==> config.mk <==
export PLATFORM = asap7
export DESIGN_NAME = self_test_seq
export DESIGN_NICKNAME = d
export VERILOG_FILES = /design/src/rtl/self_test_pkg.sv /design/src/rtl/st_vec_ram.sv /design/src/rtl/self_test_seq.sv
export SDC_FILE = /design/constraint.sdc
export NUM_CORES = 1
export LEC_CHECK = 0
export ABC_AREA = 1
export BUFFER_PORTS_ARGS = -buffer_cell BUFx2_ASAP7_75t_R
export CORE_ASPECT_RATIO = 0.7
export CORE_UTILIZATION = 60
export CORNER = BC
export CTS_CLUSTER_SIZE = 28
export DETAILED_ROUTE_END_ITERATION = 8
export PLACE_DENSITY = 0.8
export SYNTH_ARGS = -nofsm -noshare
export SYNTH_HDL_FRONTEND = slang
export SYNTH_SLANG_ARGS = --single-unit
==> constraint.sdc <==
# times in ps, capacitances in fF
create_clock -name clk -period 530 [get_ports clk]
set_clock_uncertainty 15 [all_clocks]
set_input_delay 53 -clock clk [delete_from_list [all_inputs] [get_ports clk]]
set_output_delay 53 -clock clk [all_outputs]
set_load 5 [all_outputs]
==> src/rtl/self_test_pkg.sv <==
// Shared types for the self_test sequencer: FSM states, the default word width
// and the status bit layout that the host-side register block also decodes.
package self_test_pkg;

  localparam int DEFAULT_DW = 32;

  typedef enum logic [2:0] {
    IDLE,
    RST,
    REL,
    WAIT,
    CHECK,
    FLAYER,
    FIN
  } state_e;

  // Bit order here is the host status register layout, LSB first = busy.
  typedef struct packed {
    logic timeoutFlag;
    logic pass;
    logic done;
    logic busy;
  } status_t;

  function automatic int maxOf3(int a, int b, int c);
    int m;
    m = (a > b) ? a : b;
    return (m > c) ? m : c;
  endfunction

endpackage

==> src/rtl/st_vec_ram.sv <==
// Vector slot storage: each entry packs {expected result, test word}.
// Written synchronously from the config side, read asynchronously by the sequencer.
module st_vec_ram #(
  parameter int DW    = 32,
  parameter int DEPTH = 8,
  parameter int AW    = $clog2(DEPTH)
) (
  input  logic            clk,
  input  logic            we_i,
  input  logic [AW-1:0]   waddr_i,
  input  logic [2*DW-1:0] wdata_i,
  input  logic [AW-1:0]   raddr_i,
  output logic [2*DW-1:0] rdata_o
);

  logic [2*DW-1:0] mem_q [DEPTH];

  always_ff @(posedge clk) begin
    if (we_i) begin
      mem_q[waddr_i] <= wdata_i;
    end
  end

  assign rdata_o = mem_q[raddr_i];

endmodule

==> src/rtl/self_test_seq.sv <==
// On-chip sequencer that steps the self_test datapath through the programmed
// vectors, scores each result, then runs the final-layer window.
module self_test_seq
  import self_test_pkg::*;
#(
  parameter int DW        = DEFAULT_DW,
  parameter int VEC_DEPTH = 8,
  parameter int RST_CYC   = 3,
  parameter int TIMEOUT   = 64,
  parameter int FL_CYC    = 50,
  localparam int AW       = $clog2(VEC_DEPTH)
) (
  input  logic          clk,
  input  logic          rst,
  input  logic          cfg_we_i,
  input  logic [AW-1:0] cfg_addr_i,
  input  logic [DW-1:0] cfg_data_i,
  input  logic [DW-1:0] cfg_exp_i,
  input  logic          start_i,
  input  logic [AW:0]   num_vec_i,
  output logic          st_rst_n_o,
  output logic          st_f_layer_o,
  output logic [DW-1:0] st_data_in_o,
  input  logic          st_sort_finish_i,
  input  logic [DW-1:0] st_data_out_i,
  output logic          busy_o,
  output logic          done_o,
  output logic          pass_o,
  output logic [AW:0]   fail_cnt_o,
  output logic [AW-1:0] first_fail_o,
  output logic          timeout_flag_o
);

  localparam int CNT_MAX = maxOf3(RST_CYC, TIMEOUT, FL_CYC);
  localparam int CW      = $clog2(CNT_MAX + 1);

  state_e          state_q;
  status_t         status_q;
  logic [AW-1:0]   idx_q;
  logic [AW:0]     numVec_q;
  logic [AW:0]     numVec_d;
  logic [CW-1:0]   cnt_q;
  logic            miss_q;
  logic            tmo_q;
  logic            stRstN_q;
  logic            stFLayer_q;
  logic [DW-1:0]   stDataIn_q;
  logic [AW:0]     failCnt_q;
  logic [AW-1:0]   firstFail_q;
  logic [AW-1:0]   rdAddr_d;
  logic [2*DW-1:0] ramRd;

  st_vec_ram #(
    .DW   (DW),
    .DEPTH(VEC_DEPTH),
    .AW   (AW)
  ) u_vec_ram (
    .clk    (clk),
    .we_i   (cfg_we_i & ~status_q.busy),
    .waddr_i(cfg_addr_i),
    .wdata_i({cfg_exp_i, cfg_data_i}),
    .raddr_i(rdAddr_d),
    .rdata_o(ramRd)
  );

  assign numVec_d = (num_vec_i > (AW+1)'(VEC_DEPTH)) ? (AW+1)'(VEC_DEPTH) : num_vec_i;

  // IDLE and CHECK look one slot ahead so the next word is ready as RST is entered.
  always_comb begin
    rdAddr_d = idx_q;
    if (state_q == IDLE) begin
      rdAddr_d = '0;
    end else if (state_q == CHECK) begin
      rdAddr_d = idx_q + 1'b1;
    end
  end

  always_ff @(posedge clk or posedge rst) begin
    if (rst) begin
      state_q     <= IDLE;
      status_q    <= '0;
      idx_q       <= '0;
      numVec_q    <= '0;
      cnt_q       <= '0;
      miss_q      <= 1'b0;
      tmo_q       <= 1'b0;
      stRstN_q    <= 1'b0;
      stFLayer_q  <= 1'b0;
      stDataIn_q  <= '0;
      failCnt_q   <= '0;
      firstFail_q <= '0;
    end else begin
      status_q.done <= 1'b0;
      case (state_q)
        IDLE: begin
          stRstN_q <= 1'b1;
          if (start_i) begin
            numVec_q             <= numVec_d;
            failCnt_q            <= '0;
            firstFail_q          <= '0;
            status_q.timeoutFlag <= 1'b0;
            status_q.pass        <= 1'b0;
            status_q.busy        <= 1'b1;
            idx_q                <= '0;
            cnt_q                <= '0;
            if (numVec_d != '0) begin
              state_q    <= RST;
              stRstN_q   <= 1'b0;
              stDataIn_q <= ramRd[DW-1:0];
            end else begin
              state_q    <= FLAYER;
              stFLayer_q <= 1'b1;
            end
          end
        end
        RST: begin
          if (cnt_q == CW'(RST_CYC - 1)) begin
            state_q  <= REL;
            stRstN_q <= 1'b1;
          end else begin
            cnt_q <= cnt_q + 1'b1;
          end
        end
        REL: begin
          state_q <= WAIT;
          cnt_q   <= '0;
        end
        WAIT: begin
          if (st_sort_finish_i) begin
            miss_q  <= (st_data_out_i != ramRd[2*DW-1:DW]);
            tmo_q   <= 1'b0;
            state_q <= CHECK;
          end else if (cnt_q == CW'(TIMEOUT - 1)) begin
            status_q.timeoutFlag <= 1'b1;
            miss_q               <= 1'b0;
            tmo_q                <= 1'b1;
            state_q              <= CHECK;
          end else begin
            cnt_q <= cnt_q + 1'b1;
          end
        end
        CHECK: begin
          if (miss_q || tmo_q) begin
            if (failCnt_q != (AW+1)'(VEC_DEPTH)) begin
              failCnt_q <= failCnt_q + 1'b1;
            end
            if (failCnt_q == '0) begin
              firstFail_q <= idx_q;
            end
          end
          cnt_q <= '0;
          if ({1'b0, idx_q} == numVec_q - 1'b1) begin
            state_q    <= FLAYER;
            stFLayer_q <= 1'b1;
          end else begin
            idx_q      <= idx_q + 1'b1;
            state_q    <= RST;
            stRstN_q   <= 1'b0;
            stDataIn_q <= ramRd[DW-1:0];
          end
        end
        FLAYER: begin
          if (cnt_q == CW'(FL_CYC - 1)) begin
            stFLayer_q    <= 1'b0;
            state_q       <= FIN;
            status_q.done <= 1'b1;
            status_q.busy <= 1'b0;
            status_q.pass <= (failCnt_q == '0);
          end else begin
            cnt_q <= cnt_q + 1'b1;
          end
        end
        FIN: begin
          state_q <= IDLE;
        end
        default: begin
          state_q <= IDLE;
        end
      endcase
    end
  end

  assign st_rst_n_o     = stRstN_q;
  assign st_f_layer_o   = stFLayer_q;
  assign st_data_in_o   = stDataIn_q;
  assign busy_o         = status_q.busy;
  assign done_o         = status_q.done;
  assign pass_o         = status_q.pass;
  assign fail_cnt_o     = failCnt_q;
  assign first_fail_o   = firstFail_q;
  assign timeout_flag_o = status_q.timeoutFlag;

endmodule

## After elaboration in Yosys (flattened, before gate mapping)

Memories as Yosys holds them, arrays and structs flattened.
Cells that the tools add are included.

- Flip-flop bits (word level): 64
- Memory bits (writable): 512
- Bits of input ports: 108
- Output and inout port bits: 45
- Word-level logic and storage cells: 129
- Memories: 1

Memories:

| name | words | bits a word | rd ports | clocked after memory_dff | wr ports | RTL line | RTL |
|---|---|---|---|---|---|---|---|
| u_vec_ram.mem_q | 8 | 64 | 1 | 0 | 1 | st_vec_ram.sv:16 | `logic [2*DW-1:0] mem_q [DEPTH];` |

- Add/sub/neg operators: 4
- Magnitude comparators: 1
- Eq/ne operators: 27
- Mux-type cells: 55
- Bitwise gates (word level): 2
- Reduce and logical (&&, ||, !) cells: 24

Operators by type and width:

| operator | number |
|---|---|
| 32-bit 2-to-1 mux | 3 |
| 32-bit case mux with 2 select lines | 1 |
| 3-bit 2-to-1 mux | 14 |
| 7-bit 2-to-1 mux | 5 |
| 7-bit case mux with 5 select lines | 1 |
| 32-bit != test | 1 |
| 2-bit != test, second input constant | 10 |
| 4-bit AND reduction | 5 |
| 3-bit case mux with 6 select lines | 1 |
| 1-bit 2-to-1 mux | 17 |
| 4-bit 2-to-1 mux | 4 |
| 7-bit by 6-bit == test with 1-bit output, second input constant | 2 |
| 3-bit case mux with 2 select lines | 2 |
| 2-bit by 1-bit != test with 1-bit output, second input constant | 5 |
| 3-bit AND reduction | 3 |
| 4-bit case mux with 2 select lines | 1 |
| 2-bit nonzero test | 4 |
| 7-bit by 1-bit adder with 7-bit output, second input constant | 1 |
| 7-bit by 2-bit == test with 1-bit output, second input constant | 1 |
| 3-bit by 2-bit == test with 1-bit output, second input constant | 2 |
| 3-bit == test, second input constant | 2 |
| 1-bit case mux with 2 select lines | 3 |
| 1-bit case mux with 3 select lines | 2 |
| 6-bit AND reduction | 1 |
| other kinds (20) | 22 |

## Longest topological paths before layout

Gate-level depths: netlist of run 1.
An unclocked memory read counts as a cell.

- Word-level depth: 7
- Depth in mapped cells: 17
- Mapped depth without buffers: 14

## By module

Synthesis of run 1 repeated with hierarchy kept, for this count alone.

- Cell total of the unflattened synthesis: 3596
- Area total of the unflattened synthesis: 456.733 µm²

By module, submodules not included:

| module | instances | cells each | area each (µm²) | seq. area each (µm²) |
|---|---|---|---|---|
| st_vec_ram | 1 | 3108 | 384.402 | 149.299 |
| self_test_seq | 1 | 488 | 72.331 | 24.261 |

## Worst setup path after synthesis of run 1

Ideal clock, no wire load.

- Path kind: reg-to-reg
- From: register idx_q[0]
- To: register miss_q
- Arrival time: 257.2 ps
- Slack: 242.8 ps
- Stages on the path, launching flop included: 16
- Buffers on the path: 4
- Period minus slack after synthesis: 287.2 ps
- Cells stage by stage: DFFASRHQNx1 BUFx6f AOI21x1 AOI21x1 BUFx6f BUFx4f BUFx3 OAI21x1 OAI21x1 NOR2x1 OAI21x1 NAND2x1 NOR2x1 NAND3x1 NOR3x1 AOI21x1

- Longest elaborated chain between the ends: 6

RTL lines:

| what | RTL line | RTL |
|---|---|---|
| from (decl) | self_test_seq.sv:39 | `logic [AW-1:0] idx_q;` |
| from (signal assigned) | self_test_seq.sv:156 | `idx_q <= idx_q + 1'b1;` |
| 3-bit by 1-bit adder with 3-bit output | self_test_seq.sv:74 | `rdAddr_d = idx_q + 1'b1;` |
| 3-bit 2-to-1 mux (*) | self_test_seq.sv:73 | `end else if (state_q == CHECK) begin` |
| 3-bit 2-to-1 mux (*) | self_test_seq.sv:71 | `if (state_q == IDLE) begin` |
| memory 8 x 64 bit (*) | n/a |  |
| 32-bit != test (*) | self_test_seq.sv:130 | `miss_q <= (st_data_out_i != ramRd[2*DW-1:DW]);` |
| 1-bit 2-to-1 mux (*) | self_test_seq.sv:129 | `if (st_sort_finish_i) begin` |
| to (signal assigned) | self_test_seq.sv:130 |  |
| to (decl) | self_test_seq.sv:43 | `logic miss_q;` |

Mark *: on every way between the ends. The rest lies on a longest branch, timed or not.
A chain may end at the register's enable or synchronous reset.

## Worst setup path after layout of run 1

- From: register state_q[0]
- To: register miss_q

- Longest elaborated chain between the ends: 6

RTL lines:

| what | RTL line | RTL |
|---|---|---|
| from (decl) | self_test_seq.sv:37 | `state_e state_q;` |
| from (signal assigned) | self_test_seq.sv:80 | `state_q <= IDLE;` |
| from (signal assigned) | self_test_seq.sv:107 | `state_q <= RST;` |
| from (signal assigned) | self_test_seq.sv:111 | `state_q <= FLAYER;` |
| 3-bit == test | self_test_seq.sv:73 |  |
| 3-bit 2-to-1 mux | self_test_seq.sv:73 |  |
| 3-bit 2-to-1 mux | self_test_seq.sv:71 |  |
| memory 8 x 64 bit | n/a |  |
| 32-bit != test | self_test_seq.sv:130 |  |
| 1-bit 2-to-1 mux | self_test_seq.sv:129 |  |

Several ways; a longest one is shown, not always the timed one.

==> results of run 1 <==
[worst max-delay path: stages (launching register included)]
cell,delay [ps]
DFFASRHQNx1,68
NAND2x2,32
NOR2x2,29
AOI21x1,44
BUFx6f,30
NOR2x1,21
AOI21x1,17
INVx1,11
NAND2x1,10
AOI21x1,11
OAI21x1,15
NAND2x1,11
NAND3x1,14
NOR3x1,15
BUFx2,17
AOI21x1,7
BUFx2,14
[registers in the layout, indices dropped and copies added (netlist names)]
register and count:
st_rst_n_o 1, miss_q 1, first_fail_o 3, timeout_flag_o 1, u_vec_ram.mem_q 512, st_f_layer_o 1
state_q 3, done_o 1, cnt_q 7, pass_o 1, busy_o 1, numVec_q 4
idx_q 3, fail_cnt_o 4, st_data_in_o 32, tmo_q 1
[placed cells by master (no fill, tap or decap), types with 150 or more instances in the layout]
master / synthesis / final
NOR2x1: 531 / 531
AO21x1: 448 / 448
AOI21x1: 187 / 187
BUFx2: 162 / 315
NAND2x1: 616 / 608
OA21x2: 295 / 295
DFFHQNx1: 512 / 512
OAI21x1: 150 / 150
INVx1: 476 / 475
[cell usage after synthesis, drive strengths merged]
library cell	count
NAND2	617
NOR2	532
DFFHQN	512
INV	478
AO21	448
OA21	295
BUF	241
AOI21	187
OAI21	150
DFFASRHQN	64
OA211	58
AND2	32
AND3	17
XOR2	7
AO22	6
AO32	5
NAND3	5
AOI211	4
NOR3	4
OR2	3
OR4	3
AND4	2
OR5	1
TIEHI	1
XNOR2	1
[logic make-up after synthesis]
kind of cell | Yosys count | share of synthesized area (%)
flops | 576 | 39.4
compound gates | 1153 | 26.6
xor+xnor | 8 | 0.294
simple gates | 1216 | 24.3
other cells | 1 | 0.00992
buf+inv | 719 | 9.35
[final cells by class]
type                            count  area [sq um]
Multi-Input combinational cell   2377           226
Tap cell                          208          6.07
Sequential cell                   576           174
Inverter                          478          21.0
Fill cell                        3961           252
Clock inverter                      7         0.831
Timing Repair Buffer              378          30.1
Tie cell                           64          2.80
Clock buffer                       45          12.3
[layer usage]
| metal | part of all wire [%] | global-route usage, % |
|---|---|---|
| M4 | 11 | 2.46 |
| M5 | 1.8 | 1.44 |
| M3 | 45 | 23.4 |
| M7 | 0 | 0 |
| M6 | 0 | 0 |
| M2 | 42 | 33.3 |
[metrics by stage]
| step | hold slack (ps) | util (%) | total power, mW | cell area (sq um) | worst slack (ps) |
|---|---|---|---|---|---|
| floorplan | 25.1 | - | 6.92 | 444 | 243 |
| global placement | 27.3 | 61.9 | 7.21 | 448 | 138 |
| detailed placement | 27.4 | 61.9 | 7.24 | 448 | 131 |
| CTS | 0.00771 | 65.3 | 8.49 | 473 | 102 |
| global route | 0.109 | 65.3 | 8.75 | 473 | 70.9 |
| finish | 1.76 | 65.3 | 8.49 | 473 | 88.8 |
[path summary, 6_finish.rpt]
kind	slack, ps	endpoint
worst max register to register	89	miss_q
worst max-delay path	89	miss_q
worst min-delay path	2	u_vec_ram.mem_q[6][36]
max in group asynchronous	396	st_data_in_o[27]
worst min register to register	28	fail_cnt_o[1]
min in group asynchronous	3	first_fail_o[2]
[report_power, final]
part | switching [mW] | total (mW) | internal [mW]
clock | 0.581 | 1.24 | 0.663
combinational | 1.81 | 3.57 | 1.75
sequential | 0.533 | 3.68 | 3.15
total | 2.93 | 8.49 | 5.57
==> results.cfg, run 1 <==
[run_status]
outcome = finished, final reports clean

[cts]
clk_path_buf_depth = 3
numCtsBuffers = 28
postCtsSetupRepairBufs = 0
cts_root_buf = BUFx8
hold_buffers = 157
cts_num_sinks = 576
cts_max_level = 1
path_clk_slew_ps = 17
cts_resized = 0
cts_tree = built
clk_latency_ps = 79

[drt]
ant_nets = 0
dr.pass1.iters = 4
wl_m3_microns = 3970
wl_m2_microns = 3730
wl_microns = 8870
num_vias = 30300
drcViolationCount = 0
viasPerCell = 7.33
wl_per_cell_microns = 2.15
wl_m4_microns = 1000
first_iter_violations = 568

[floorplan]
dieArea_sq_um = 849
rows = 83
dieWidth_microns = 34.4
start_util_pct = 60.8
fp.dieH_microns = 24.7
core_area_sq_um = 725
pin_count = 153

[global_route]
grt_max_degree = 93
grt_pass1_wl_microns = 13800
gr-usage-all-layers_pct = 12.4
grt_pass1_vias = 26200
grt-ovfl-total = 0

[synthesis]
netlist_area_sq_um = 441
yosysSeqAreaShare_pct = 39.4
synth_top_area_share_pct = 33.9
yosysTopAreaCell = DFFHQNx1
synthTopCellsByArea = DFFHQNx1, NAND2x1, NOR2x1, AO21x1, OA21x2
synthDistinctLibCells = 34
ys_ff_latch = 576
yosysWarnings = 1
synthCells = 3673
synth_area_per_cell_sq_um = 0.120

[critical_path]
timing.rr.start = state_q[0]
critPathLaunchType = flop
cp.required_ps = 577
critPathKind = flop to flop
startpoint = state_q[0]
arrival_ps = 488
r2r_cells = 16
cp_max_fo = 43
end_kind = flop

[hold_path]
hold_depth = 4
hp-class = input port to flop
hp-start = cfg_exp_i[4]

[placement]
dp_cells = 3923
gp_congestion = 0.575
hpwl_microns = 5800
port_buffers = 152

[timing]
rsz0062_at_grt = false
final-setup-viol-count = 0
slew_headroom_pct = 21.7
hold_viol_final = 0
fin_crit_ps = 441
period_share_pct = 83.2
slew_viol_final = 0
timing.fmax_mhz = 2270
tightest_slew_ps = 250
setup_tns_ps = 0

[power]
p_per_area_nw_per_um2 = 18000
leakagePower_nw = 280
vdd_drop_max_mv = 7.30

[flow_run]
cap_violations = 0

[finish]
drive_above_1_share_pct = 21.4
fin_cells = 4133
antenna_cells = 0
area_delta_synth_final_pct = 7.32
nNetsFinal = 4011
(Power assumes the default switching activity.)
==> inputs of run 2 (changes only) <==
==> constraint.sdc (replaced) <==
# times in ps, capacitances in fF
create_clock -name clk -period 420 [get_ports clk]
set_clock_uncertainty 15 [all_clocks]
set_input_delay 42 -clock clk [delete_from_list [all_inputs] [get_ports clk]]
set_output_delay 42 -clock clk [all_outputs]
set_load 5 [all_outputs]
==> run 2 against run 1 <==
  * Worst setup slack lost 65 ps
  * First-iteration DRC count decreased by 5.8%
  * Non-clock buffer count increased by 144
  * Combinational power rose by 29%
  * Critical endpoint unchanged
==> results.cfg, run 2 (same netlist as run 1, synthesis figures left out) <==
[run_status]
outcome = finished, final reports clean

[global_route]
gr-usage-all-layers_pct = 12.5
grt_max_degree = 67
grt_pass1_wl_microns = 14100
grt-ovfl-total = 0
grt_pass1_vias = 27500

[power]
vdd_drop_max_mv = 9.76
seqPwrFrac_pct = 43.2
leakagePower_nw = 291
clkPwrFrac_pct = 13.9
p_per_area_nw_per_um2 = 22200
p_int_mw = 7.03
comb_power_share_pct = 42.9
netSwitchingPower_mw = 3.73
p_sw_share_pct = 34.7
finalPower_mw = 10.8

[timing]
period_share_pct = 94.3
timing.fmax_mhz = 2530
hold_slack_ps = 2.48
setup_tns_ps = 0
slew_headroom_pct = 49.4
slew_viol_final = 0
rsz0062_at_grt = false
setup_ws_ps = 24.1
final-setup-viol-count = 0
tightest_slew_ps = 162
fin_crit_ps = 396
hold_viol_final = 0

[floorplan]
core_area_sq_um = 725
pin_count = 153
dieArea_sq_um = 849
fp.dieH_microns = 24.7
start_util_pct = 60.8
rows = 83
dieWidth_microns = 34.4

[drt]
drcViolationCount = 0
ant_nets = 0
wl_microns = 8940
viasPerCell = 7.25
first_iter_violations = 535
wl_per_cell_microns = 2.09
num_vias = 31000
dr.pass1.iters = 4

[placement]
port_buffers = 152
dp_slack_ps = 42.3
gp_congestion = 0.564
hpwl_microns = 5980

[cts]
cts_root_buf = BUFx8
numCtsBuffers = 28
cts_num_sinks = 576
cts_tree = built
clk_path_buf_depth = 3
cts_resized = 0
cts_max_level = 1
clk_latency_ps = 81
path_clk_slew_ps = 20

[critical_path]
cp_max_fo = 26
cp.required_ps = 469
critPathKind = flop to flop
end_kind = flop
arrival_ps = 445
critPathLaunchType = flop

[finish]
largest_reg_flops = 512
layout_common_cells = NAND2x1, NOR2x1, DFFHQNx1
antenna_cells = 0
area_delta_synth_final_pct = 9.81
final_core_util_pct = 66.8
layout_commonest_cell = NAND2x1
drive_above_1_share_pct = 24.2
max_flop_register = u_vec_ram.mem_q
nNetsFinal = 4155

[hold_path]
hp-class = input port to flop

[flow_run]
cap_violations = 0
run 2: cell types whose count changed in the layout (fill, tap and decap cells not counted):
cell	before	now
BUFx2	315	417
BUFx3	41	65
BUFx6f	27	41
BUFx24	4	0
INVx4	0	4
BUFx12	4	7
BUFx4f	3	0
INVx5	1	4
INVx3	4	6
BUFx8	3	4
INVx1	475	474
INVx6	1	0
run 2: through the flow:
step / cells / cell area (sq um)
floorplan: 3736 / 444
global placement: 3956 / 452
detailed placement: 3956 / 452
CTS: 4272 / 484
global route: 4277 / 484
finish: 4277 / 484
run 2: layer usage:
layer | global-route usage (%) | routed length, microns
M2 | 33.0 | 3690
M6 | 0 | 0
M3 | 24.6 | 4130
M4 | 1.82 | 965
M7 | 0 | 0
M5 | 1.40 | 155
run 2: area by class of cell:
cell class | count | area (sq um)
Tie cell | 64 | 2.80
Fill cell | 3914 | 241
Multi-Input combinational cell | 2377 | 226
Inverter | 478 | 21.0
Clock inverter | 14 | 1.47
Tap cell | 208 | 6.07
Timing Repair Buffer | 522 | 42.0
Sequential cell | 576 | 174
Clock buffer | 38 | 10.7
run 2: worst paths after layout:
kind	depth (start not counted)	slack [ps]	end	startpoint
worst max-delay path	16	24	miss_q	state_q[1]
worst min-delay path	5	2	u_vec_ram.mem_q[3][48]	cfg_exp_i[16]
worst max register to register	16	24	miss_q	state_q[1]
worst min register to register	1	29	fail_cnt_o[1]	fail_cnt_o[1]
max in group asynchronous	7	319	tmo_q	rst
min in group asynchronous	6	13	st_data_in_o[8]	rst
run 2: worst max-delay path: stages, from the launching register on:
cell and delay, ps:
DFFASRHQNx1 67, NAND2x2 22, NOR2x2 28, AOI21x1 30
INVx3 25, BUFx6f 30, BUFx3 30, AOI21x1 11
NAND2x1 16, AOI21x1 10, NOR2x1 10, NOR2x1 12
NAND2x1 12, NOR3x1 9, BUFx2 17, AOI21x1 7
BUFx2 14
run 2: timing repair:
item                                   in CTS  in global routing
setup buffers                               0                  5
setup endpoints to repair                   0                  1
endpoints found under the hold margin     551                  0
hold buffers                              264                  0
run 2: power groups by stage:
stage | Clock [mW] | Sequential, mW | Combinational [mW]
global route | 1.56 | 4.70 | 4.83
finish | 1.50 | 4.65 | 4.62
floorplan | 0 | 4.66 | 4.07
detailed placement | 0 | 4.73 | 4.43
global placement | 0 | 4.72 | 4.39
CTS | 1.50 | 4.65 | 4.60
==> inputs of run 3 (changes only) <==
==> constraint.sdc (replaced) <==
# times in ps, capacitances in fF
create_clock -name clk -period 430 [get_ports clk]
set_clock_uncertainty 15 [all_clocks]
set_input_delay 43 -clock clk [delete_from_list [all_inputs] [get_ports clk]]
set_output_delay 43 -clock clk [all_outputs]
set_load 5 [all_outputs]
==> run 3 against run 2 <==
  * Worst hold slack got worse by 0.42 ps
  * Via count down 0.23%
  * Sequential share of layout area is essentially flat
  * First-iteration DRC count is 41% higher
  * Fmax down 6.4%
  * Die area stayed put
  * Worst setup slack lost 17 ps
  * Design area about the same
  * Wire length rose by 0.86%
  * Clock-buffer cell count increased by 7
  * Largest cell class unchanged
==> results.cfg, run 3 (same netlist as run 1, synthesis figures left out) <==
[run_status]
outcome = finished, final reports clean

[drt]
viasPerCell = 7.25
wl_m3_microns = 4130
wl_m4_microns = 961
ant_nets = 0
wl_m2_microns = 3760
first_iter_violations = 753
top_layer = M5
drcViolationCount = 0
wl_microns = 9020
num_vias = 31000
dr.pass1.iters = 4
wl_per_cell_microns = 2.11

[floorplan]
core_area_sq_um = 725
rows = 83
dieWidth_microns = 34.4
pin_count = 153
start_util_pct = 60.8
dieArea_sq_um = 849
fp.dieH_microns = 24.7

[timing]
hold_viol_final = 0
tightest_slew_ps = 163
timing.fmax_mhz = 2370
slew_viol_final = 0
final-setup-viol-count = 0
slew_headroom_pct = 49.2
fin_crit_ps = 423
rsz0062_at_grt = false
period_share_pct = 98.3
setup_tns_ps = 0

[flow_run]
cap_violations = 0

[critical_path]
rrSetupSlack_ps = 7
arrival_ps = 472
r2r_cells = 16
cp_max_fo = 41
cp.required_ps = 479
end_kind = flop
r2r_end = miss_q
critPathLaunchType = flop
timing.rr.start = state_q[1]
critPathKind = flop to flop

[global_route]
grt_max_degree = 51
grt_pass1_vias = 27300
gr-usage-all-layers_pct = 12.6
grt-ovfl-total = 0
grt_pass1_wl_microns = 14100

[placement]
port_buffers = 152
hpwl_microns = 6090
gp_congestion = 0.579
place_area_sq_um = 453

[finish]
antenna_cells = 0
finalInstanceArea_sq_um = 484
largest_reg_flops = 512
fillers = 3961
layout_commonest_cell = NAND2x1
layout_common_cells = NAND2x1, NOR2x1, DFFHQNx1
max_flop_register = u_vec_ram.mem_q
drive_above_1_share_pct = 24.1
nNetsFinal = 4150
area_delta_synth_final_pct = 9.75
final_core_util_pct = 66.7

[power]
vdd_drop_max_mv = 8.90
comb_power_share_pct = 42.8
leakagePower_nw = 291
p_sw_share_pct = 34.7
p_per_area_nw_per_um2 = 21800
netSwitchingPower_mw = 3.65
clkPwrFrac_pct = 14.0
seqPwrFrac_pct = 43.1
p_int_mw = 6.89

[cts]
path_clk_slew_ps = 17
numCtsBuffers = 29
cts_max_level = 1
cts_root_buf = BUFx8
cts_resized = 0
cts_tree = built
cts_num_sinks = 576
clk_path_buf_depth = 3
clk_latency_ps = 83

[hold_path]
hp-class = input port to flop
whs_endpoint = u_vec_ram.mem_q[5][57]
hp-start = cfg_exp_i[25]
hold_depth = 5
==> run 3: cell types whose count changed in the layout (fill, tap and decap cells not counted), sizes merged <==
cell and change:
BUF +1, INV -6
==> run 3: per-stage QoR <==
step	worst slack [ps]	instances	power, mW	hold WS (ps)
2_1_floorplan	143	3736	8.53	25.1
3_3_place_gp	61.4	3962	8.90	27.4
3_5_place_dp	58.3	3962	8.94	27.5
4_1_cts	18.2	4268	10.5	0.290
5_1_grt	1.29	4272	10.9	0.424
6_report	7.26	4272	10.5	2.06
==> run 3: worst max path at each step <==
stage,from,depth (start not counted),endpoint
4_1_cts,state_q[0],18,miss_q
5_1_grt,state_q[1],17,miss_q
3_5_place_dp,state_q[0],12,st_data_in_o[21]
2_1_floorplan,idx_q[0],15,miss_q
3_3_place_gp,state_q[0],12,st_data_in_o[21]
6_report,state_q[1],16,miss_q
==> run 3: final cells by class <==
| cell class | count | area [sq um] | share of cell area (%) |
|---|---|---|---|
| multi-input combinational | 2377 | 226 | 46.8 |
| sequential | 576 | 174 | 35.9 |
| timing repair buffer | 516 | 41.6 | 8.59 |
| inverter | 478 | 21.0 | 4.34 |
| clock buffer | 45 | 11.4 | 2.35 |
| tap | 208 | 6.07 | 1.25 |
| tie | 64 | 2.80 | 0.579 |
| clock inverter | 8 | 1.04 | 0.214 |
==> run 3: routing by layer <==
| metal | global-route usage [%] | vias to the layer above |
|---|---|---|
| M1 | - | 12300 |
| M2 | 34.0 | 16800 |
| M3 | 24.2 | 1729 |
| M4 | 1.78 | 159 |
| M5 | 1.45 | 0 |
| M6 | 0 | 0 |
| M7 | 0 | - |
==> run 3: timing repair <==
action / CTS / global route
endpoints found under the setup margin: 0 / 1
hold buffers: 253 / 0
setup buffers: 0 / 4
hold endpoints to repair: 544 / 0
==> run 3: critical path, stage by stage (launching register included) <==
cell	delay, ps
DFFASRHQNx1	68
NAND2x2	28
NOR2x2	27
AOI21x1	36
BUFx6f	28
NOR2x1	21
AOI21x1	17
INVx1	10
NAND2x1	10
AOI21x1	9
OAI21x1	13
NAND2x1	13
NAND3x1	13
NOR3x1	13
BUFx2	16
AOI21x1	7
BUFx2	14
==> run 3: power groups by stage <==
stage | registers, mW | clock network (mW) | logic, mW
finish | 4.55 | 1.48 | 4.51
global route | 4.60 | 1.54 | 4.72
CTS | 4.56 | 1.48 | 4.49
detailed placement | 4.62 | 0 | 4.32
global placement | 4.62 | 0 | 4.28
floorplan | 4.55 | 0 | 3.97
